The PDK used here is ASAP7 with modified .lib files: the timing, capacitance and power values were changed, while the .lef, .gds and wire RC files are unchanged. All results below are for the modified .lib, and differ from what the original PDK gives.

File: config.mk
export PLATFORM = asap7
export DESIGN_NAME = mem_port_arbiter_flat
export DESIGN_NICKNAME = d
export VERILOG_FILES = /design/src/rtl/mem_port_arbiter_if.sv /design/src/rtl/mem_port_arbiter.sv /design/src/flat_wrapper.sv
export SDC_FILE = /design/constraint.sdc
export NUM_CORES = 1
export LEC_CHECK = 0
export BUFFER_PORTS_ARGS = -buffer_cell BUFx3_ASAP7_75t_R
export CAP_MARGIN = 20
export CORE_UTILIZATION = 38
export CORNER = WC
export DETAILED_ROUTE_END_ITERATION = 8
export MAX_ROUTING_LAYER = M5
export PLACE_DENSITY_LB_ADDON = 0.15
export SKIP_LAST_GASP = 1
export SYNTH_ARGS = -nofsm -noshare
export SYNTH_HDL_FRONTEND = slang
export SYNTH_SLANG_ARGS = --single-unit
export WC_NLDM_LIB_FILES = /design/modified/asap7sc7p5t_AO_RVT_SS_nldm_211120.lib /design/modified/asap7sc7p5t_INVBUF_RVT_SS_nldm_220122.lib /design/modified/asap7sc7p5t_OA_RVT_SS_nldm_211120.lib /design/modified/asap7sc7p5t_SIMPLE_RVT_SS_nldm_211120.lib /design/modified/asap7sc7p5t_SEQ_RVT_SS_nldm_220123.lib
File: constraint.sdc
# times in ps, capacitances in fF
create_clock -name clk -period 350 [get_ports clk]
set_input_delay 70 -clock clk [delete_from_list [all_inputs] [get_ports clk]]
set_output_delay 70 -clock clk [all_outputs]
set_load 1 [all_outputs]
File: src/rtl/mem_port_arbiter_if.sv
// Bus bundle between the requesting cache controllers, the arbiter and the
// single backing memory. The arbiter takes the slave view; the environment
// (requesters plus memory) takes the master view.
interface mem_port_arbiter_if #(
  parameter int NUM_PORTS = 2,
  parameter int ADDR_W    = 16,
  parameter int DATA_W    = 16
);
  // Requester side
  logic [NUM_PORTS-1:0]        port_ren;
  logic [NUM_PORTS-1:0]        port_wen;
  logic [NUM_PORTS*ADDR_W-1:0] port_addr;
  logic [NUM_PORTS*DATA_W-1:0] port_wdata;
  logic [NUM_PORTS-1:0]        port_grant;
  logic [NUM_PORTS-1:0]        port_stall;
  logic [DATA_W-1:0]           port_rdata;
  logic [NUM_PORTS-1:0]        port_data_valid;

  // Memory side
  logic [ADDR_W-1:0]           mem_addr;
  logic [DATA_W-1:0]           mem_wdata;
  logic                        mem_enable;
  logic                        mem_wr;
  logic [DATA_W-1:0]           mem_rdata;
  logic                        mem_data_valid;

  modport slave (
    input  port_ren, port_wen, port_addr, port_wdata,
    output port_grant, port_stall, port_rdata, port_data_valid,
    output mem_addr, mem_wdata, mem_enable, mem_wr,
    input  mem_rdata, mem_data_valid
  );

  modport master (
    output port_ren, port_wen, port_addr, port_wdata,
    input  port_grant, port_stall, port_rdata, port_data_valid,
    input  mem_addr, mem_wdata, mem_enable, mem_wr,
    output mem_rdata, mem_data_valid
  );
endinterface

File: src/rtl/mem_port_arbiter.sv
// Multi-port arbiter in front of a single fixed-latency memory. One port owns
// the memory at a time and keeps it for as long as it requests; read returns
// are steered back to the issuing port by a tag pipeline matched to MEM_LAT,
// so a new owner can start while the previous owner's reads are in flight.
module mem_port_arbiter #(
  parameter int NUM_PORTS     = 2,
  parameter int ADDR_W        = 16,
  parameter int DATA_W        = 16,
  parameter int MEM_LAT       = 4,
  parameter int PRIORITY_MODE = 0   // 0: round-robin, 1: fixed, port 0 highest
) (
  input logic                clk,
  input logic                rst_n,
  mem_port_arbiter_if.slave  bus
);

  localparam int ID_W = $clog2(NUM_PORTS);

  typedef enum logic {
    S_IDLE,
    S_OWNED
  } state_e;

  state_e                 state_q, state_d;
  logic [ID_W-1:0]        owner_id_q, owner_id_d;
  logic [ID_W-1:0]        rr_ptr_q, rr_ptr_d;
  logic [MEM_LAT-1:0]     tag_vld_q;
  logic [ID_W-1:0]        tag_id_q [MEM_LAT];

  logic [NUM_PORTS-1:0]   req;
  logic                   win_vld;
  logic [ID_W-1:0]        win_id;
  logic                   owner_vld;
  logic                   rd_issue;
  logic                   tag_hit;
  logic [ADDR_W-1:0]      addr_arr  [NUM_PORTS];
  logic [DATA_W-1:0]      wdata_arr [NUM_PORTS];

  assign req       = bus.port_ren | bus.port_wen;
  assign owner_vld = (state_q == S_OWNED);

  for (genvar i = 0; i < NUM_PORTS; i++) begin : g_unpack
    assign addr_arr[i]  = bus.port_addr[i*ADDR_W +: ADDR_W];
    assign wdata_arr[i] = bus.port_wdata[i*DATA_W +: DATA_W];
  end

  // Lowest requesting id; later (lower) hits overwrite earlier ones.
  function automatic logic [ID_W-1:0] fixed_pick(input logic [NUM_PORTS-1:0] r);
    logic [ID_W-1:0] id;
    id = '0;
    for (int i = NUM_PORTS - 1; i >= 0; i--) begin
      if (r[i]) id = ID_W'(i);
    end
    return id;
  endfunction

  // First requester after `last` in circular order. Scanning from the far end
  // backwards lets the nearest candidate overwrite the others.
  function automatic logic [ID_W-1:0] rr_pick(input logic [NUM_PORTS-1:0] r,
                                              input logic [ID_W-1:0]      last);
    logic [ID_W-1:0] id;
    logic [ID_W-1:0] cand;
    int              s;
    id = '0;
    for (int k = NUM_PORTS; k >= 1; k--) begin
      s = int'(last) + k;
      if (s >= NUM_PORTS) s = s - NUM_PORTS;
      cand = ID_W'(s);
      if (r[cand]) id = cand;
    end
    return id;
  endfunction

  // Choose the next owner among the ports currently requesting.
  always_comb begin
    win_vld = |req;
    if (PRIORITY_MODE == 1) win_id = fixed_pick(req);
    else                    win_id = rr_pick(req, rr_ptr_q);
  end

  // Owner state register; rr_ptr starts at the last id so port 0 wins first.
  // NOTE: state registers use non-blocking assignments so every flop samples
  // pre-edge values regardless of the order the simulator runs the blocks in.
  always_ff @(posedge clk or negedge rst_n) begin
    if (!rst_n) begin
      state_q    <= S_IDLE;
      owner_id_q <= '0;
      rr_ptr_q   <= ID_W'(NUM_PORTS - 1);
    end else begin
      state_q    <= state_d;
      owner_id_q <= owner_id_d;
      rr_ptr_q   <= rr_ptr_d;
    end
  end

  // Next-owner logic: hold while the owner requests, otherwise hand off
  // directly to a waiting port or fall back to idle.
  always_comb begin
    // NOTE: every output gets a default before the case, so no path through
    // this block can leave a value unassigned and infer a latch.
    state_d    = state_q;
    owner_id_d = owner_id_q;
    rr_ptr_d   = rr_ptr_q;
    unique case (state_q)
      S_IDLE: begin
        if (win_vld) begin
          state_d    = S_OWNED;
          owner_id_d = win_id;
          rr_ptr_d   = win_id;
        end
      end
      S_OWNED: begin
        if (!req[owner_id_q]) begin
          if (win_vld) begin
            owner_id_d = win_id;
            rr_ptr_d   = win_id;
          end else begin
            state_d = S_IDLE;
          end
        end
      end
      default: state_d = S_IDLE;
    endcase
  end

  // Memory drive from the current owner; a port with ren and wen is a write.
  always_comb begin
    bus.port_grant = '0;
    bus.mem_enable = 1'b0;
    bus.mem_wr     = 1'b0;
    bus.mem_addr   = '0;
    bus.mem_wdata  = '0;
    if (owner_vld) begin
      bus.port_grant = NUM_PORTS'(1) << owner_id_q;
      bus.mem_enable = req[owner_id_q];
      bus.mem_wr     = bus.port_wen[owner_id_q];
      bus.mem_addr   = addr_arr[owner_id_q];
      bus.mem_wdata  = wdata_arr[owner_id_q];
    end
  end

  assign bus.port_stall = req & ~bus.port_grant;
  assign rd_issue       = bus.mem_enable & ~bus.mem_wr;

  // Tag valid pipeline: one stage per memory cycle, cleared on reset so that
  // returns of reads issued before reset are dropped.
  always_ff @(posedge clk or negedge rst_n) begin
    if (!rst_n) begin
      tag_vld_q <= '0;
    end else begin
      tag_vld_q[0] <= rd_issue;
      for (int i = 1; i < MEM_LAT; i++) tag_vld_q[i] <= tag_vld_q[i-1];
    end
  end

  // Tag id pipeline travelling alongside the valid bits.
  // NOTE: the ids are left unreset on purpose; they are only ever read
  // qualified by tag_vld_q, which does reset.
  always_ff @(posedge clk) begin
    tag_id_q[0] <= owner_id_q;
    for (int i = 1; i < MEM_LAT; i++) tag_id_q[i] <= tag_id_q[i-1];
  end

  // Return routing: a memory strobe with no live tag reaches no port.
  assign tag_hit             = bus.mem_data_valid & tag_vld_q[MEM_LAT-1];
  assign bus.port_data_valid = tag_hit ? (NUM_PORTS'(1) << tag_id_q[MEM_LAT-1]) : '0;
  assign bus.port_rdata      = bus.mem_rdata;

endmodule

File: src/flat_wrapper.sv
// flat-port wrapper written by rule: the top's interface ports become plain ports
module mem_port_arbiter_flat 
#(
  parameter int NUM_PORTS     = 2,
  parameter int ADDR_W        = 16,
  parameter int DATA_W        = 16,
  parameter int MEM_LAT       = 4,
  parameter int PRIORITY_MODE = 0                                              
)
  (clk, rst_n, bus_port_ren, bus_port_wen, bus_port_addr, bus_port_wdata, bus_port_grant, bus_port_stall, bus_port_rdata, bus_port_data_valid, bus_mem_addr, bus_mem_wdata, bus_mem_enable, bus_mem_wr, bus_mem_rdata, bus_mem_data_valid);
  mem_port_arbiter_if #(.NUM_PORTS(NUM_PORTS), .ADDR_W(ADDR_W), .DATA_W(DATA_W)) bus_i ();
  input logic clk;
  input logic rst_n;
  input wire logic [$bits(bus_i.port_ren)-1:0] bus_port_ren;
  input wire logic [$bits(bus_i.port_wen)-1:0] bus_port_wen;
  input wire logic [$bits(bus_i.port_addr)-1:0] bus_port_addr;
  input wire logic [$bits(bus_i.port_wdata)-1:0] bus_port_wdata;
  output wire logic [$bits(bus_i.port_grant)-1:0] bus_port_grant;
  output wire logic [$bits(bus_i.port_stall)-1:0] bus_port_stall;
  output wire logic [$bits(bus_i.port_rdata)-1:0] bus_port_rdata;
  output wire logic [$bits(bus_i.port_data_valid)-1:0] bus_port_data_valid;
  output wire logic [$bits(bus_i.mem_addr)-1:0] bus_mem_addr;
  output wire logic [$bits(bus_i.mem_wdata)-1:0] bus_mem_wdata;
  output wire logic [$bits(bus_i.mem_enable)-1:0] bus_mem_enable;
  output wire logic [$bits(bus_i.mem_wr)-1:0] bus_mem_wr;
  input wire logic [$bits(bus_i.mem_rdata)-1:0] bus_mem_rdata;
  input wire logic [$bits(bus_i.mem_data_valid)-1:0] bus_mem_data_valid;
  assign bus_i.port_ren = bus_port_ren;
  assign bus_i.port_wen = bus_port_wen;
  assign bus_i.port_addr = bus_port_addr;
  assign bus_i.port_wdata = bus_port_wdata;
  assign bus_port_grant = bus_i.port_grant;
  assign bus_port_stall = bus_i.port_stall;
  assign bus_port_rdata = bus_i.port_rdata;
  assign bus_port_data_valid = bus_i.port_data_valid;
  assign bus_mem_addr = bus_i.mem_addr;
  assign bus_mem_wdata = bus_i.mem_wdata;
  assign bus_mem_enable = bus_i.mem_enable;
  assign bus_mem_wr = bus_i.mem_wr;
  assign bus_i.mem_rdata = bus_mem_rdata;
  assign bus_i.mem_data_valid = bus_mem_data_valid;
  mem_port_arbiter #(.NUM_PORTS(NUM_PORTS), .ADDR_W(ADDR_W), .DATA_W(DATA_W), .MEM_LAT(MEM_LAT), .PRIORITY_MODE(PRIORITY_MODE)) u_core (.clk(clk), .rst_n(rst_n), .bus(bus_i));
endmodule
File: asap7_excerpts/config.mk
# From asap7/config.mk (excerpt)
# The design's config.mk overrides what is set with ?=.
export DONT_USE_CELLS          = *x1p*_ASAP7* *xp*_ASAP7*
export DONT_USE_CELLS          += SDF* ICG*
export MIN_ROUTING_LAYER       ?= M2
export MIN_CLK_ROUTING_LAYER   ?= M4
export MAX_ROUTING_LAYER       ?= M7
File: asap7_excerpts/tech.lef
# From asap7/lef/asap7_tech_1x_201209.lef (excerpt)
LAYER M1
  TYPE ROUTING ;
  DIRECTION VERTICAL ;
  PITCH 0.036 ;
  WIDTH 0.018 ;
END M1
LAYER M2
  TYPE ROUTING ;
  DIRECTION HORIZONTAL ;
  WIDTH 0.018 ;
  PITCH 0.045 0.036 ;
END M2
LAYER M3
  TYPE ROUTING ;
  DIRECTION VERTICAL ;
  PITCH 0.036 ;
  WIDTH 0.018 ;
END M3
LAYER M4
  TYPE ROUTING ;
  DIRECTION HORIZONTAL ;
  PITCH 0.048 ;
  WIDTH 0.024 ;
END M4
LAYER M5
  TYPE ROUTING ;
  DIRECTION VERTICAL ;
  PITCH 0.048 ;
  WIDTH 0.024 ;
END M5
LAYER M6
  TYPE ROUTING ;
  DIRECTION HORIZONTAL ;
  PITCH 0.064 ;
  WIDTH 0.032 ;
END M6
LAYER M7
  TYPE ROUTING ;
  DIRECTION VERTICAL ;
  PITCH 0.064 ;
  WIDTH 0.032 ;
  TYPE ROUTING ;
  DIRECTION VERTICAL ;
END M7
# From asap7/lef/asap7sc7p5t_28_R_1x_220121a.lef (excerpt)
SITE asap7sc7p5t
  CLASS CORE ;
  SIZE 0.054 BY 0.270 ;
END asap7sc7p5t
File: asap7_excerpts/setRC.tcl
# From asap7/setRC.tcl (excerpt)
# Resistance in kohm and capacitance in fF, per um of wire. Final timing uses extracted values instead.
set_layer_rc -layer M2 -resistance 4.62311E-02 -capacitance 1.84542E-01
set_layer_rc -layer M3 -resistance 3.63251E-02 -capacitance 1.53955E-01
set_layer_rc -layer M4 -resistance 2.03083E-02 -capacitance 1.89434E-01
set_layer_rc -layer M5 -resistance 1.93005E-02 -capacitance 1.71593E-01
set_layer_rc -layer M6 -resistance 1.18619E-02 -capacitance 1.76146E-01
set_layer_rc -layer M7 -resistance 1.25311E-02 -capacitance 1.47030E-01
set_wire_rc -signal -resistance 3.23151E-02 -capacitance 1.73323E-01
set_wire_rc -clock -resistance 5.13971E-02 -capacitance 1.44549E-01
File: asap7_excerpts/modified/cells.lib
/* Modified .lib (not the original ASAP7 values) */
/* Excerpt of the modified library that the flow read. Cells: for some kinds of gate, the type with
   the most total area after synthesis of run 1. Some cells of the worst setup path after layout of
   run 1 are included. Some of that path's arcs have their delay table, with only the index points
   near the path's slews and loads. Of an arc's conditions, only those that set its delay on the
   path are kept. The other tables are samples, cut to their first index points. Units and nominal
   conditions, the same in each file, are given once. Other cells, attributes and tables are
   omitted. */
/* /design/modified/asap7sc7p5t_AO_RVT_SS_nldm_211120.lib (modified) */
library (asap7sc7p5t_AO_RVT_SS_nldm_211120) {
  delay_model : table_lookup;
  capacitive_load_unit (1,ff);
  leakage_power_unit : "1pW";
  time_unit : "1ps";
  voltage_unit : "1V";
  nom_voltage : 0.63;
  lu_table_template (delay_template_7x7_x1) {
    variable_1 : input_net_transition;
    variable_2 : total_output_net_capacitance;
  }
  power_lut_template (power_template_7x7_x1) {
    variable_1 : input_transition_time;
    variable_2 : total_output_net_capacitance;
  }
  cell (AO21x1_ASAP7_75t_R) {
    area : 0.08748;
    leakage_power () {
      value : 2840.11;
    }
    pin (Y) {
      direction : output;
      function : "(A1 * A2) + (B)";
      max_capacitance : 46.08;
      timing () {
        related_pin : "B";
        timing_sense : positive_unate;
        timing_type : combinational;
        when : "(!A1 * A2)";
        cell_fall (delay_template_7x7_x1) {
          index_1 ("10, 20");
          index_2 ("0.72, 1.44, 2.88");
          values ( \
            "35.161, 40.1523, 48.7207", \
            "37.6928, 42.6965, 51.265" \
          );
        }
      }
      internal_power () {
        related_pin : "B";
        when : "(!A1 * !A2)";
        rise_power (power_template_7x7_x1) {
          index_1 ("5, 10, 20");
          index_2 ("0.72, 1.44, 2.88");
          values ( \
            "0.0850444, 0.0878343, 0.0899664", \
            "0.082581, 0.0854788, 0.0878123", \
            "0.0780516, 0.0806156, 0.0835189" \
          );
        }
      }
    }
    pin (A1) {
      direction : input;
      capacitance : 0.4682;
    }
    pin (A2) {
      direction : input;
      capacitance : 0.480709;
    }
    pin (B) {
      direction : input;
      capacitance : 0.481518;
    }
  }
}
/* /design/modified/asap7sc7p5t_INVBUF_RVT_SS_nldm_220122.lib (modified) */
library (asap7sc7p5t_INVBUF_RVT_SS_nldm_211120) {
  lu_table_template (delay_template_7x7_x1) {
    variable_1 : input_net_transition;
    variable_2 : total_output_net_capacitance;
  }
  cell (BUFx2_ASAP7_75t_R) {
    area : 0.0729;
    leakage_power () {
      value : 3526.63;
    }
    pin (Y) {
      direction : output;
      function : "A";
      max_capacitance : 92.16;
    }
    pin (A) {
      direction : input;
      capacitance : 0.410265;
    }
  }
  cell (BUFx6f_ASAP7_75t_R) {
    area : 0.1458;
    pin (Y) {
      direction : output;
      function : "A";
      max_capacitance : 184.32;
      timing () {
        related_pin : "A";
        timing_sense : positive_unate;
        timing_type : combinational;
        cell_fall (delay_template_7x7_x1) {
          index_1 ("5, 10, 20, 40");
          index_2 ("5.76, 11.52");
          values ( \
            "18.7716, 22.7146", \
            "20.0502, 23.9588", \
            "22.5347, 26.4867", \
            "27.3673, 31.2985" \
          );
        }
      }
    }
    pin (A) {
      direction : input;
      capacitance : 0.906584;
    }
  }
  cell (INVx1_ASAP7_75t_R) {
    area : 0.04374;
    leakage_power () {
      value : 1414.32;
    }
    pin (Y) {
      direction : output;
      function : "!A";
      max_capacitance : 46.08;
      timing () {
        related_pin : "A";
        timing_sense : negative_unate;
        timing_type : combinational;
        cell_rise (delay_template_7x7_x1) {
          index_1 ("5, 10, 20");
          index_2 ("0.72, 1.44, 2.88");
          values ( \
            "6.95522, 10.2363, 16.7151", \
            "8.19385, 11.4976, 17.9838", \
            "10.647, 14.0202, 20.5209" \
          );
        }
      }
    }
    pin (A) {
      direction : input;
      capacitance : 0.4688;
    }
  }
}
/* /design/modified/asap7sc7p5t_OA_RVT_SS_nldm_211120.lib (modified) */
library (asap7sc7p5t_OA_RVT_SS_nldm_211120) {
  lu_table_template (delay_template_7x7_x1) {
    variable_1 : input_net_transition;
    variable_2 : total_output_net_capacitance;
  }
  cell (OAI21x1_ASAP7_75t_R) {
    area : 0.11664;
    leakage_power () {
      value : 4467.55;
    }
    pin (Y) {
      direction : output;
      function : "(!A1 * !A2) + (!B)";
      max_capacitance : 46.08;
      timing () {
        related_pin : "A1";
        timing_sense : negative_unate;
        timing_type : combinational;
        cell_rise (delay_template_7x7_x1) {
          index_1 ("5, 10");
          index_2 ("0.72, 1.44, 2.88");
          values ( \
            "18.4368, 24.1417, 35.3765", \
            "20.1579, 25.8358, 37.1513" \
          );
        }
      }
    }
    pin (A1) {
      direction : input;
      capacitance : 0.791745;
    }
    pin (A2) {
      direction : input;
      capacitance : 0.673263;
    }
    pin (B) {
      direction : input;
      capacitance : 0.899021;
    }
  }
}
/* /design/modified/asap7sc7p5t_SIMPLE_RVT_SS_nldm_211120.lib (modified) */
library (asap7sc7p5t_SIMPLE_RVT_SS_nldm_211120) {
  lu_table_template (delay_template_7x7_x1) {
    variable_1 : input_net_transition;
    variable_2 : total_output_net_capacitance;
  }
  power_lut_template (power_template_7x7_x1) {
    variable_1 : input_transition_time;
    variable_2 : total_output_net_capacitance;
  }
  cell (AND2x2_ASAP7_75t_R) {
    area : 0.08748;
    leakage_power () {
      value : 3839.38;
    }
    pin (Y) {
      direction : output;
      function : "(A * B)";
      max_capacitance : 92.16;
      timing () {
        related_pin : "A";
        timing_sense : positive_unate;
        timing_type : combinational;
        cell_fall (delay_template_7x7_x1) {
          index_1 ("10, 20");
          index_2 ("1.44, 2.88");
          values ( \
            "39.5145, 45.4874", \
            "43.9784, 49.9654" \
          );
        }
      }
      internal_power () {
        related_pin : "B";
        rise_power (power_template_7x7_x1) {
          index_1 ("5, 10, 20");
          index_2 ("1.44, 2.88");
          values ( \
            "0.170783, 0.178225", \
            "0.168694, 0.175643", \
            "0.164327, 0.170762" \
          );
        }
      }
    }
    pin (A) {
      direction : input;
      capacitance : 0.393796;
    }
    pin (B) {
      direction : input;
      capacitance : 0.431541;
    }
  }
  cell (NAND2x2_ASAP7_75t_R) {
    area : 0.1458;
    leakage_power () {
      value : 4895.5;
    }
    pin (Y) {
      direction : output;
      function : "(!A) + (!B)";
      max_capacitance : 92.16;
      timing () {
        related_pin : "A";
        timing_sense : negative_unate;
        timing_type : combinational;
        cell_rise (delay_template_7x7_x1) {
          index_1 ("5, 10, 20");
          index_2 ("1.44, 2.88");
          values ( \
            "18.4239, 24.2812", \
            "20.3876, 26.3352", \
            "24.7934, 30.6804" \
          );
        }
      }
    }
    pin (A) {
      direction : input;
      capacitance : 1.80913;
    }
    pin (B) {
      direction : input;
      capacitance : 1.93006;
    }
  }
  cell (NOR2x1_ASAP7_75t_R) {
    area : 0.08748;
    leakage_power () {
      value : 2339.88;
    }
    pin (Y) {
      direction : output;
      function : "(!A * !B)";
      max_capacitance : 46.08;
      timing () {
        related_pin : "A";
        timing_sense : negative_unate;
        timing_type : combinational;
        cell_rise (delay_template_7x7_x1) {
          index_1 ("5, 10");
          index_2 ("0.72, 1.44");
          values ( \
            "11.9924, 15.9915", \
            "13.396, 17.4248" \
          );
        }
      }
    }
    pin (A) {
      direction : input;
      capacitance : 0.648741;
    }
    pin (B) {
      direction : input;
      capacitance : 0.659401;
    }
  }
  cell (OR2x2_ASAP7_75t_R) {
    area : 0.08748;
    leakage_power () {
      value : 3206.01;
    }
    pin (Y) {
      direction : output;
      function : "(A) + (B)";
      max_capacitance : 92.16;
      timing () {
        related_pin : "A";
        timing_sense : positive_unate;
        timing_type : combinational;
        cell_rise (delay_template_7x7_x1) {
          index_1 ("5, 10");
          index_2 ("1.44, 2.88");
          values ( \
            "21.2038, 25.5168", \
            "22.7344, 27.0434" \
          );
        }
      }
    }
    pin (A) {
      direction : input;
      capacitance : 0.425731;
    }
    pin (B) {
      direction : input;
      capacitance : 0.438139;
    }
  }
  cell (TIEHIx1_ASAP7_75t_R) {
    area : 0.04374;
    leakage_power () {
      value : 1.45579;
    }
    pin (H) {
      direction : output;
      function : "1";
    }
  }
}
/* /design/modified/asap7sc7p5t_SEQ_RVT_SS_nldm_220123.lib (modified) */
library (asap7sc7p5t_SEQ_RVT_SS_nldm_220123) {
  lu_table_template (delay_template_7x7) {
    variable_1 : input_net_transition;
    variable_2 : total_output_net_capacitance;
  }
  power_lut_template (passive_power_template_7x1) {
    variable_1 : input_transition_time;
  }
  cell (DFFASRHQNx1_ASAP7_75t_R) {
    area : 0.37908;
    leakage_power () {
      value : 7928.69;
    }
    pin (QN) {
      direction : output;
      function : "IQN";
      max_capacitance : 46.08;
      timing () {
        related_pin : "CLK";
        timing_sense : non_unate;
        timing_type : rising_edge;
        cell_fall (delay_template_7x7) {
          index_1 ("5, 10, 20");
          index_2 ("0.72, 1.44");
          values ( \
            "65.8831, 73.5527", \
            "67.3855, 75.0723", \
            "70.4208, 78.0884" \
          );
        }
      }
    }
    pin (CLK) {
      direction : input;
      capacitance : 0.351525;
      internal_power () {
        when : "(!D * !RESETN * !SETN * !QN)";
        rise_power (passive_power_template_7x1) {
          index_1 ("5, 10");
          values ( \
            "0.354488, 0.351862" \
          );
        }
      }
    }
    pin (D) {
      direction : input;
      capacitance : 0.427527;
    }
    pin (RESETN) {
      direction : input;
      capacitance : 0.57026;
    }
    pin (SETN) {
      direction : input;
      capacitance : 0.831392;
    }
    ff (IQN,IQNN) {
      clear : "!SETN";
      clocked_on : "CLK";
      next_state : "!D";
      preset : "!RESETN";
    }
  }
}
The following results are with the modified .lib, not the original.
# Word-level counts from Yosys, hierarchy flattened
# Memory sizes are Yosys's and may differ from the RTL's.
# Index checks and enable logic that the tools add are counted.
[word_totals]
ff_bits = 7
mem_bits_rw = 4
input_bits = 87
mem_count = 1
[mem_list]
columns = ["memory", "words", "width", "rd", "rd_ports_with_merged_regs", "write_ports", "line", "source"]
rows = [
  ["u_core.tag_id_q", 4, 1, 4, 0, 4, "mem_port_arbiter.sv:28", "logic [ID_W-1:0] tag_id_q [MEM_LAT];"],
]
[op_classes]
add_sub_neg = 4
magnitude_cmp = 6
eq_ne = 1
n_shift = 2
n_mux = 33
bitwise = 8
n_reduce_logical = 1
[ops]
columns = ["operator", "n"]
rows = [
  ["$mux 16", 8],
  ["$mux 1", 20],
  ["$lt 1x2->1 const B", 3],
  ["$pmux 1 s2", 3],
  ["$ge 2x2->1 const B", 2],
  ["$mux 2", 2],
  ["$shl 1x1->2 const A", 2],
  ["$add 1x2->3 const B", 1],
  ["$ge 3x2->1 const B", 1],
  ["$add 1x1->2 const B", 1],
  ["$and 1x1->1", 2],
  ["$and 2x2->2", 1],
  ["$ne 2x2->1 const B", 1],
  ["$not 1->1", 2],
  ["$not 1->2", 1],
  ["$not 2->2", 1],
  ["$or 2x2->2", 1],
  ["$reduce_or 2->1", 1],
  ["$sub 1x1->1 const B", 2],
]

# Longest topological paths before layout
# Gate-level depths: netlist of run 1.
[logic_depth]
depth_word = 10
ltp_mapped = 7

# Worst setup path after synthesis of run 1
# OpenSTA, ideal clock, no wires.
[synth_timing]
path_kind = "reg2out"
from = "register u_core.owner_id_q"
to = "output port bus_mem_wdata[10]"
arrival_ps = 231.2
required_time_ps = 280.0
path_slack_ps = 48.8
path_stages_with_launch = 6
path_buffers = 2
path_cell_list = "DFFASRHQNx1 BUFx6f BUFx2 AND2x2 AO21x1 AND2x2"
[synth_via]
elab_chain_len = 5
[synth_rtl]
columns = ["element", "line", "source"]
rows = [
  ["start: declaration", "mem_port_arbiter.sv:25", "logic [ID_W-1:0] owner_id_q, owner_id_d;"],
  ["start signal: assignment", "mem_port_arbiter.sv:91", "owner_id_q <= owner_id_d;"],
  ["$not 1->2 (not written as such)", "mem_port_arbiter.sv:138", "bus.mem_wdata = wdata_arr[owner_id_q];"],
  ["$mux 16 (not written as such) (3 in a row)", "mem_port_arbiter.sv:138", ""],
  ["$mux 16", "mem_port_arbiter.sv:133", "if (owner_vld) begin"],
  ["end: declaration", "flat_wrapper.sv:23", "output wire logic [$bits(bus_i.mem_wdata)-1:0] bus_mem_wdata;"],
]
# No other way between the ends. The select of a mux whose other input is x is not followed.

# Worst setup path after layout of run 1
[layout_timing]
from = "register u_core.owner_id_q"
to = "output port bus_mem_addr[5]"
[layout_via]
elab_chain_len = 5
[layout_rtl]
columns = ["element", "line", "source"]
rows = [
  ["$not 1->2 (not written as such)", "mem_port_arbiter.sv:137", "bus.mem_addr = addr_arr[owner_id_q];"],
  ["$mux 16 (not written as such) (3 in a row)", "mem_port_arbiter.sv:137", ""],
  ["$mux 16", "mem_port_arbiter.sv:133", ""],
  ["end: declaration", "flat_wrapper.sv:22", "output wire logic [$bits(bus_i.mem_addr)-1:0] bus_mem_addr;"],
]
# No other way between the ends. The select of a mux whose other input is x is not followed.

# The excerpt's cells in the synthesized netlist of run 1
[synth_cell_usage]
columns = ["cell_type", "n", "area_um2"]
rows = [
  ["AND2x2", 66, 5.774],
  ["AO21x1", 33, 2.887],
  ["DFFASRHQNx1", 7, 2.654],
  ["BUFx2", 28, 2.041],
  ["BUFx6f", 3, 0.437],
  ["INVx1", 9, 0.394],
  ["OAI21x1", 3, 0.350],
  ["NOR2x1", 3, 0.262],
  ["OR2x2", 3, 0.262],
  ["NAND2x2", 1, 0.146],
  ["TIEHIx1", 1, 0.044],
  ["other types (10)", 15, 2.333],
  ["total", 172, 17.583],
]

# Worst setup path after layout of run 1, arc by arc
# Loads are pin plus wire capacitance. Wire resistance can move a delay away from a plain table lookup.
[layout_path_start]
path_kind = "reg2out"
launch_clock_arrival_ps = 37.5
[layout_path_arcs]
columns = ["cell_type", "pins", "edge_in_out", "input_wire_delay_ps", "input_transition_ps", "fanout", "load_fF", "cell_delay_ps"]
rows = [
  ["DFFASRHQNx1", "CLK to QN", "rise to fall", 0.0, 18.6, 1, 0.54, 68.1],
  ["BUFx3", "A to Y", "fall to fall", 0.0, 26.1, 3, 3.21, 25.3],
  ["BUFx6f", "A to Y", "fall to fall", 0.2, 13.1, 11, 9.05, 22.6],
  ["AND2x2", "A to Y", "fall to fall", 1.0, 16.9, 1, 0.57, 39.0],
  ["AO21x1", "B to Y", "fall to fall", 0.0, 14.1, 1, 0.66, 35.7],
  ["AND2x2", "B to Y", "fall to fall", 0.1, 15.6, 1, 0.53, 36.7],
  ["BUFx3", "A to Y", "fall to fall", 0.0, 14.3, 1, 1.19, 19.1],
]
[layout_path_end]
arrival_ps = 285.6
required_time_ps = 280.0
path_slack_ps = -5.6

The following results are with the modified .lib, not the original.
==> results.cfg, run 1 <==
[logic_synthesis]
ys_seq_area_frac = 0.217
synth_area_per_cell_sq_um = 0.102
ys.flop_type = DFFASRHQNx1
synth_cells = 172
synth.area.top_cells = AND2x2, AO21x1, DFFASRHQNx1
postSynth.asyncResetShare = 0.636
syn_area_sq_um = 17.6
yosys.area.top_type = AND2x2
synth.top_cell.area_share = 0.328
ys_ff_latch = 11
synth_warnings = 1
ys_types = 21

[clock_tree]
cts.sink_count = 11
holdBufCountCts = 0
clk_pin_slew_worst_paths_ps = 19
cts_buffer_depth = 2
h-tree-depth = 1
cts_root_buf = BUFx2
cts_inserted_buffers = 3
cts_tree = done
clk-insertion-delay-late_ps = 37

[global_route]
grt-ovfl-total = 0
grt_start_max_net_pins = 23
track_usage = 0.102
grt_pass1_vias = 1639
grt_pass1_wl_um = 768

[critical_path]
crit_slowest_cell = DFFASRHQNx1
critPathMaxFanout = 11
cp-start-kind = flop
cp_slowest_stage_delay_ps = 68
path_class = reg -> out
arrival_ps = 286
crit_path_end_kind = output pin
path_cells = BUFx3, BUFx6f, AND2x2, AO21x1, AND2x2, BUFx3
worst-path-buf-inv = 3
crit_family = simple AND/OR/NAND/NOR gates
required_ps = 280

[sta]
min_period_ps = 356
fmax_mhz = 2810
skew_ps = 2.07
setup_ws_ps = -5.62
drv_slew = 0
slew_headroom = 0.815
period_share = 1.02
finalSetupViolCount = 31
timing.hold.ws_ps = 17.0
rsz0062_at_grt = true
fin_tns_setup_ps = -62.9
finalHoldViolations = 0
worst_pin_slew_ps = 59.2

[layout]
final_nets = 357
drive_gt1_frac = 0.736
diodes = 0
area.growth.synth_to_final_pct = 57.7

[place]
gp_congestion = 0.594
hpwl_um = 422
portBuffers = 110

[power]
irDropWorstVdd_mv = 2.02
p_leak_nw = 658
p_per_area_nw_per_um2 = 10900

[detailed_routing]
drt_first_pass_iters = 2
wl_per_cell_um = 1.56
drc = 0
dr_total_vias = 1715
via_per_inst = 5.41
drtIter0Drc = 31
ant_nets = 0
wl_um = 495

[floorplanning]
die-area_sq_um = 77.5
die_width_um = 8.80
std_cell_rows = 24
io_pins = 143
start_util = 0.402
fp.coreArea_sq_um = 43.7
die_y_um = 8.80

[min_path]
min_path_type = in -> async

[run_status]
violations = setup timing
status = finished with violations

[run]
max-cap-violations = 0
## through the flow
step           setup slack (ps)  total power [mW]  area, sq um  std cells  utilization
6_report                  -5.62             0.302         27.7        317        0.634
3_5_place_dp               27.7             0.277         26.8        310        0.613
4_1_cts                   -4.49             0.304         27.6        316        0.631
3_3_place_gp               32.3             0.276         26.8        310        0.613
5_1_grt                   -14.0             0.313         27.7        317        0.634
2_1_floorplan              48.8             0.216         17.8        178            -
## path summary, 6_finish.rpt
check,startpoint,slack (ps),cells after the start,endpoint
worst max-delay path,u_core.owner_id_q,-6,6,bus_mem_addr[5]
worst min-delay path,rst_n,17,1,u_core.rr_ptr_q
worst max register to register,u_core.owner_vld,79,4,u_core.rr_ptr_q
worst min register to register,u_core.tag_id_q[0],46,1,u_core.tag_id_q[1]
max in group asynchronous,rst_n,305,1,u_core.rr_ptr_q
min in group clk,u_core.tag_id_q[0],46,1,u_core.tag_id_q[1]
## worst reg2reg max path, stage delays in order (launching register included)
cell	delay [ps]
DFFASRHQNx1	81
INVx3	32
NAND2x2	31
OA211x2	74
OA21x2	46
## report_power, final
group	switching, mW	leakage (nW)	internal, mW	total, mW
Sequential	0.00414	56.4	0.0742	0.0784
Combinational	0.0626	595	0.143	0.206
Clock	0.00775	7.05	0.00985	0.0176
Total	0.0745	658	0.227	0.302
## per-layer routing
layer	global-route usage	wire length, um	part of all wire	vias up
M1	-	-	-	706
M2	0.154	174	0.35	791
M3	0.122	175	0.35	142
M4	0.0515	78	0.16	76
M5	0.0668	66	0.13	0
M6	-	0	0	0
M7	-	0	0	-
## layout by cell type (no fill, tap or decap), types with 2 or more instances in the layout
cell type	instances
AND2x2	65
AO21x1	33
OAI21x1	3
NOR2x1	3
BUFx6f	5
INVx1	9
OA21x2	2
BUFx3	113
DFFHQNx1	4
TIEHIx1	7
OR2x2	3
AND3x1	2
BUFx2	4
DFFASRHQNx1	7
## synthesized netlist by cell type, types with 2 or more instances
| master | instances |
|---|---|
| AND2x2 | 66 |
| AND3x1 | 2 |
| AO21x1 | 33 |
| BUFx2 | 28 |
| BUFx6f | 3 |
| DFFASRHQNx1 | 7 |
| DFFHQNx1 | 4 |
| INVx1 | 9 |
| NOR2x1 | 3 |
| OA21x2 | 2 |
| OAI21x1 | 3 |
| OR2x2 | 3 |
## timing repair
item                                    in CTS  in global routing
setup buffers                                1                  1
gates resized for setup                     11                  1
endpoints found under the hold margin        0                  0
pin swaps                                    0                  0
cloned                                       1                  0
endpoints found under the setup margin      32                 34
## kinds of logic (layout without fill, tap and decap cells)
logic type,Yosys count,count (layout),synth area share
AO/OA/AOI/OAI,42,42,0.225
buffers and inverters,42,133,0.171
flip-flops,11,11,0.217
other,1,7,0.00249
AND/OR/NAND/NOR,76,76,0.385
## flip-flops by register name (all words and copies together), names as in the netlist
| name | cells |
|---|---|
| u_core.tag_id_q | 4 |
| u_core.tag_vld_q | 4 |
| u_core.owner_id_q | 1 |
| u_core.owner_vld | 1 |
| u_core.rr_ptr_q | 1 |
## layout make-up
| class | count | area [sq um] |
|---|---|---|
| Tap cell | 48 | 1.40 |
| Clock buffer | 4 | 0.292 |
| Inverter | 11 | 0.525 |
| Multi-Input combinational cell | 118 | 10.8 |
| Timing Repair Buffer | 118 | 10.6 |
| Tie cell | 7 | 0.306 |
| Fill cell | 282 | 16.0 |
| Sequential cell | 11 | 3.82 |
(Power assumes the default switching activity.)
==> run 2: changes to the inputs <==
Settings changed: CELL_PAD_IN_SITES_DETAIL_PLACEMENT set to 2, CELL_PAD_IN_SITES_GLOBAL_PLACEMENT set to 2, CORE_UTILIZATION 38 to 18.
The following results are with the modified .lib, not the original.
==> run 2 against run 1 <==
Compared with the run above:
- the run still ends with setup timing unresolved
- first-iteration DRC count shrank 23%
- wire length grew 22%
- largest cell class unchanged
- final cell count grew 7.9%
- clock-buffer cell count is the same
- largest power group unchanged
==> results.cfg, run 2 (synthesis results as in run 1) <==
[sta]
timing.hold.ws_ps = 15.9
finalSetupViolCount = 32
fmax_mhz = 2750
min_period_ps = 363
rsz0062_at_grt = true
worst_pin_slew_ps = 56.9
skew_ps = 2.41
setup_ws_ps = -13.3
finalHoldViolations = 0
fin_tns_setup_ps = -257
slew_headroom = 0.822
drv_slew = 0
period_share = 1.04

[detailed_routing]
via_per_inst = 5.19
wl_um = 602
ant_nets = 0
wl_per_cell_um = 1.76
drtIter0Drc = 24
drt_first_pass_iters = 2
dr_total_vias = 1775
drc = 0

[critical_path]
rrSetupSlack_ps = 79
ff2ff_path_depth = 4
path_class = reg -> out
required_ps = 280
cp-start-kind = flop
crit_path_end_kind = output pin
r2r-start = u_core.owner_vld
arrival_ps = 293
critPathMaxFanout = 9
worstReg2RegEnd = u_core.rr_ptr_q

[floorplanning]
std_cell_rows = 36
io_pins = 143
start_util = 0.184
die_y_um = 11.9
fp.coreArea_sq_um = 95.5
die_width_um = 11.9
die-area_sq_um = 141

[layout]
final_cell_mix = BUFx3, AND2x2, AO21x1
diodes = 0
finalNonFillerCells = 342
area.growth.synth_to_final_pct = 65.1
drive_gt1_frac = 0.741
final_nets = 358
utilization = 0.304
top_regs = u_core.tag_id_q (4), u_core.tag_vld_q (4)
final_common_cell = BUFx3

[place]
place_ws_ps = 20.8
dp_cells = 335
portBuffers = 110
gp_congestion = 0.554
hpwl_um = 508

[clock_tree]
cts_tree = done
h-tree-depth = 1
cts.sink_count = 11
cts_buffer_depth = 2
cts_inserted_buffers = 3
cts_root_buf = BUFx2
clk-insertion-delay-late_ps = 38
clk_pin_slew_worst_paths_ps = 20
holdBufCountCts = 0

[global_route]
grt-ovfl-total = 0
grt_pass1_vias = 1906
grt_pass1_wl_um = 938
grt_start_max_net_pins = 25
track_usage = 0.0691

[power]
p_leak_nw = 679
irDropWorstVdd_mv = 3.00
p_per_area_nw_per_um2 = 10700

[run_status]
violations = setup timing
status = finished with violations

[run]
max-cap-violations = 0

[min_path]
min_path_type = in -> async
## run 2: metrics by stage
stage	total power [mW]	instance area, sq um
after global routing	0.326	29.0
after floorplan	0.216	17.8
final	0.311	29.0
after detailed placement	0.284	27.7
after CTS	0.314	28.9
after global placement	0.284	27.7
## run 2: repair_timing
| action | in CTS | in global routing |
|---|---|---|
| gates resized for setup | 15 | 2 |
| setup buffers | 2 | 1 |
| pin swaps | 8 | 0 |
| endpoints found under the setup margin | 33 | 34 |
## run 2: layout make-up
class | instances | area [sq um]
tap | 72 | 2.10
multi-input combinational | 118 | 11.3
fill | 580 | 66.5
timing repair buffer | 119 | 10.7
clock buffer | 4 | 0.292
tie | 7 | 0.306
inverter | 11 | 0.525
sequential | 11 | 3.82
## run 2: worst max-delay path, stage by stage (launching register included)
cell         delay, ps
DFFASRHQNx1         81
BUFx3               28
BUFx12f             19
AND2x4              34
AO21x1              34
AND2x2              37
BUFx3               19
## run 2: power breakdown
| part | switching [mW] | internal, mW | total [mW] | leakage (nW) |
|---|---|---|---|---|
| sequential | 0.00436 | 0.0741 | 0.0786 | 56.4 |
| combinational | 0.0658 | 0.148 | 0.215 | 616 |
| clock | 0.00814 | 0.00986 | 0.0180 | 7.05 |
| total | 0.0783 | 0.232 | 0.311 | 679 |
## run 2: layer usage
layer,wire length [um],vias up,global-route usage
M3,251,135,0.0989
M5,73,0,0.0302
M7,0,-,-
M2,191,830,0.0938
M6,0,0,-
M4,85,102,0.0405
M1,-,708,-
## run 2: worst max-delay path by stage
stage / endpoint / start / slack, ps / depth (start not counted)
after floorplan: bus_mem_wdata[10] / u_core.owner_id_q / 49 / 5
after global placement: bus_mem_addr[2] / u_core.owner_id_q / 22 / 5
after detailed placement: bus_mem_addr[2] / u_core.owner_id_q / 21 / 5
after CTS: bus_mem_wdata[13] / u_core.owner_id_q / -10 / 6
after global routing: bus_mem_wdata[4] / u_core.owner_id_q / -24 / 5
final: bus_mem_wdata[13] / u_core.owner_id_q / -13 / 6
==> run 3: changes to the inputs <==
--- a/config.mk
+++ b/config.mk
@@ -10,5 +10,5 @@
 export CELL_PAD_IN_SITES_DETAIL_PLACEMENT = 2
 export CELL_PAD_IN_SITES_GLOBAL_PLACEMENT = 2
-export CORE_UTILIZATION = 18
+export CORE_UTILIZATION = 19
 export CORNER = WC
 export DETAILED_ROUTE_END_ITERATION = 8
==> constraint.sdc (replaced) <==
# times in ps, capacitances in fF
create_clock -name clk -period 457 [get_ports clk]
set_input_delay 68.55 -clock clk [delete_from_list [all_inputs] [get_ports clk]]
set_output_delay 68.55 -clock clk [all_outputs]
set_load 1 [all_outputs]
The following results are with the modified .lib, not the original.
==> run 3 against run 2 <==
Compared with the run above:
- the flow now finishes without violations
- final area decreased by 4.8%
- non-clock buffer count decreased by 6
- via count decreased by 3.8%
- worst hold slack got worse by 2.5 ps
- clock power decreased by 22%
- critical path depth decreased by 1
- first-iteration DRC count decreased by 54%
- sequential cell count unchanged
- combinational power decreased by 30%
- critical endpoint is now bus_mem_wdata[5]
- largest power group unchanged
==> results.cfg, run 3 (synthesis results as in run 1) <==
[run_status]
status = completed

[detailed_routing]
via_per_inst = 5.11
wl_um = 615
drtIter0Drc = 11
dr_total_vias = 1708
drc = 0
wl_m2_um = 192
wl_per_cell_um = 1.84
m4WireLength_um = 107
drt_first_pass_iters = 3
wl_m3_um = 232
ant_nets = 0

[layout]
drive_gt1_frac = 0.731
final_common_cell = BUFx3
final_nets = 352
final.fill_count = 559
ff_latch_area_sq_um = 3.82
final_cell_mix = BUFx3, AND2x2, AO21x1
multiInputGateArea_sq_um = 10.7
design_area_sq_um = 27.6
diodes = 0
top_regs = u_core.tag_id_q (4), u_core.tag_vld_q (4)
area.growth.synth_to_final_pct = 57.2

[floorplanning]
die-area_sq_um = 135
io_pins = 143
fp.coreArea_sq_um = 90.3
die_width_um = 11.6
die_y_um = 11.6
start_util = 0.195
std_cell_rows = 35

[power]
p_per_area_nw_per_um2 = 8150
p_leak_nw = 626
power_frac_clock = 0.063
irDropWorstVdd_mv = 1.79
comb_power_share = 0.669
switching_share = 0.257
p_sw_uw = 57.9
p_int_uw = 167
p_seq_frac = 0.268

[clock_tree]
clk-insertion-delay-late_ps = 39
holdBufCountCts = 0
cts_buffer_depth = 2
cts_resized = 0
cts_tree = done
h-tree-depth = 1
post-cts-setup-buffers = 0
cts_inserted_buffers = 3
cts_root_buf = BUFx2
clk_pin_slew_worst_paths_ps = 20
cts.sink_count = 11

[place]
gp_congestion = 0.592
detailed_place.area_sq_um = 27.4
portBuffers = 110
hpwl_um = 528

[global_route]
grt-ovfl-total = 0
grt_pass1_wl_um = 960
track_usage = 0.0722
grt_start_max_net_pins = 35
grt_pass1_vias = 1935

[sta]
drv_slew = 0
period_share = 0.808
timing.hold.ws_ps = 13.4
fmax_mhz = 2710
rsz0062_at_grt = false
finalHoldViolations = 0
skew_ps = 2.28
slew_headroom = 0.740
fin_tns_setup_ps = 0
worst_pin_slew_ps = 83.3
finalSetupViolCount = 0
min_period_ps = 369

[run]
max-cap-violations = 0

[critical_path]
cp-start-kind = flop
ff2ff_path_depth = 4
critPathMaxFanout = 23
path_class = reg -> out
required_ps = 388
rrSetupSlack_ps = 143
arrival_ps = 301
crit_path_end_kind = output pin

[min_path]
min_path_type = in -> async
run 3: cell count changes in the layout (fill, tap and decap cells not counted), sizes merged:
cell  before  now
BUF      123  117
run 3: layer usage:
metal / global-route usage / share of wire / up-vias
M3: 0.0921 / 0.38 / 130
M5: 0.0383 / 0.13 / 0
M1: - / - / 696
M4: 0.0535 / 0.17 / 106
M6: - / 0 / 0
M7: - / 0 / -
M2: 0.0950 / 0.31 / 776
run 3: area by class of cell:
cell class,count,share of cell area
clock buffer,4,0.0105
inverter,11,0.0190
multi-input combinational,118,0.388
sequential,11,0.138
tap,70,0.0738
tie,7,0.0111
timing repair buffer,113,0.360
run 3: path summary, 6_finish.rpt:
path	from	end
worst max-delay path	u_core.owner_id_q	bus_mem_wdata[5]
worst min-delay path	rst_n	u_core.rr_ptr_q
worst max register to register	u_core.owner_vld	u_core.rr_ptr_q
worst min register to register	u_core.tag_id_q[1]	u_core.tag_id_q[2]
max in group asynchronous	rst_n	u_core.rr_ptr_q
min in group clk	u_core.tag_id_q[1]	u_core.tag_id_q[2]
run 3: worst max-delay path, cell delays in order (launching register included):
cell	delay [ps]
DFFASRHQNx1	79
BUFx3	37
AND2x2	49
AO21x1	35
AND2x2	36
BUFx3	20
run 3: power by group through the flow:
stage | sequential, mW | combinational (mW) | clock, mW
detailed placement | 0.0614 | 0.154 | 0
finish | 0.0604 | 0.151 | 0.0141
floorplan | 0.0606 | 0.105 | 0
CTS | 0.0606 | 0.154 | 0.0146
global route | 0.0610 | 0.160 | 0.0153
global placement | 0.0614 | 0.154 | 0
run 3: through the flow:
stage | utilization | worst slack (ps) | cells | power, mW
floorplan | - | 157 | 178 | 0.166
global placement | 0.303 | 132 | 330 | 0.215
detailed placement | 0.303 | 131 | 330 | 0.216
CTS | 0.306 | 85.4 | 334 | 0.230
global route | 0.306 | 68.3 | 334 | 0.236
finish | 0.306 | 87.8 | 334 | 0.225
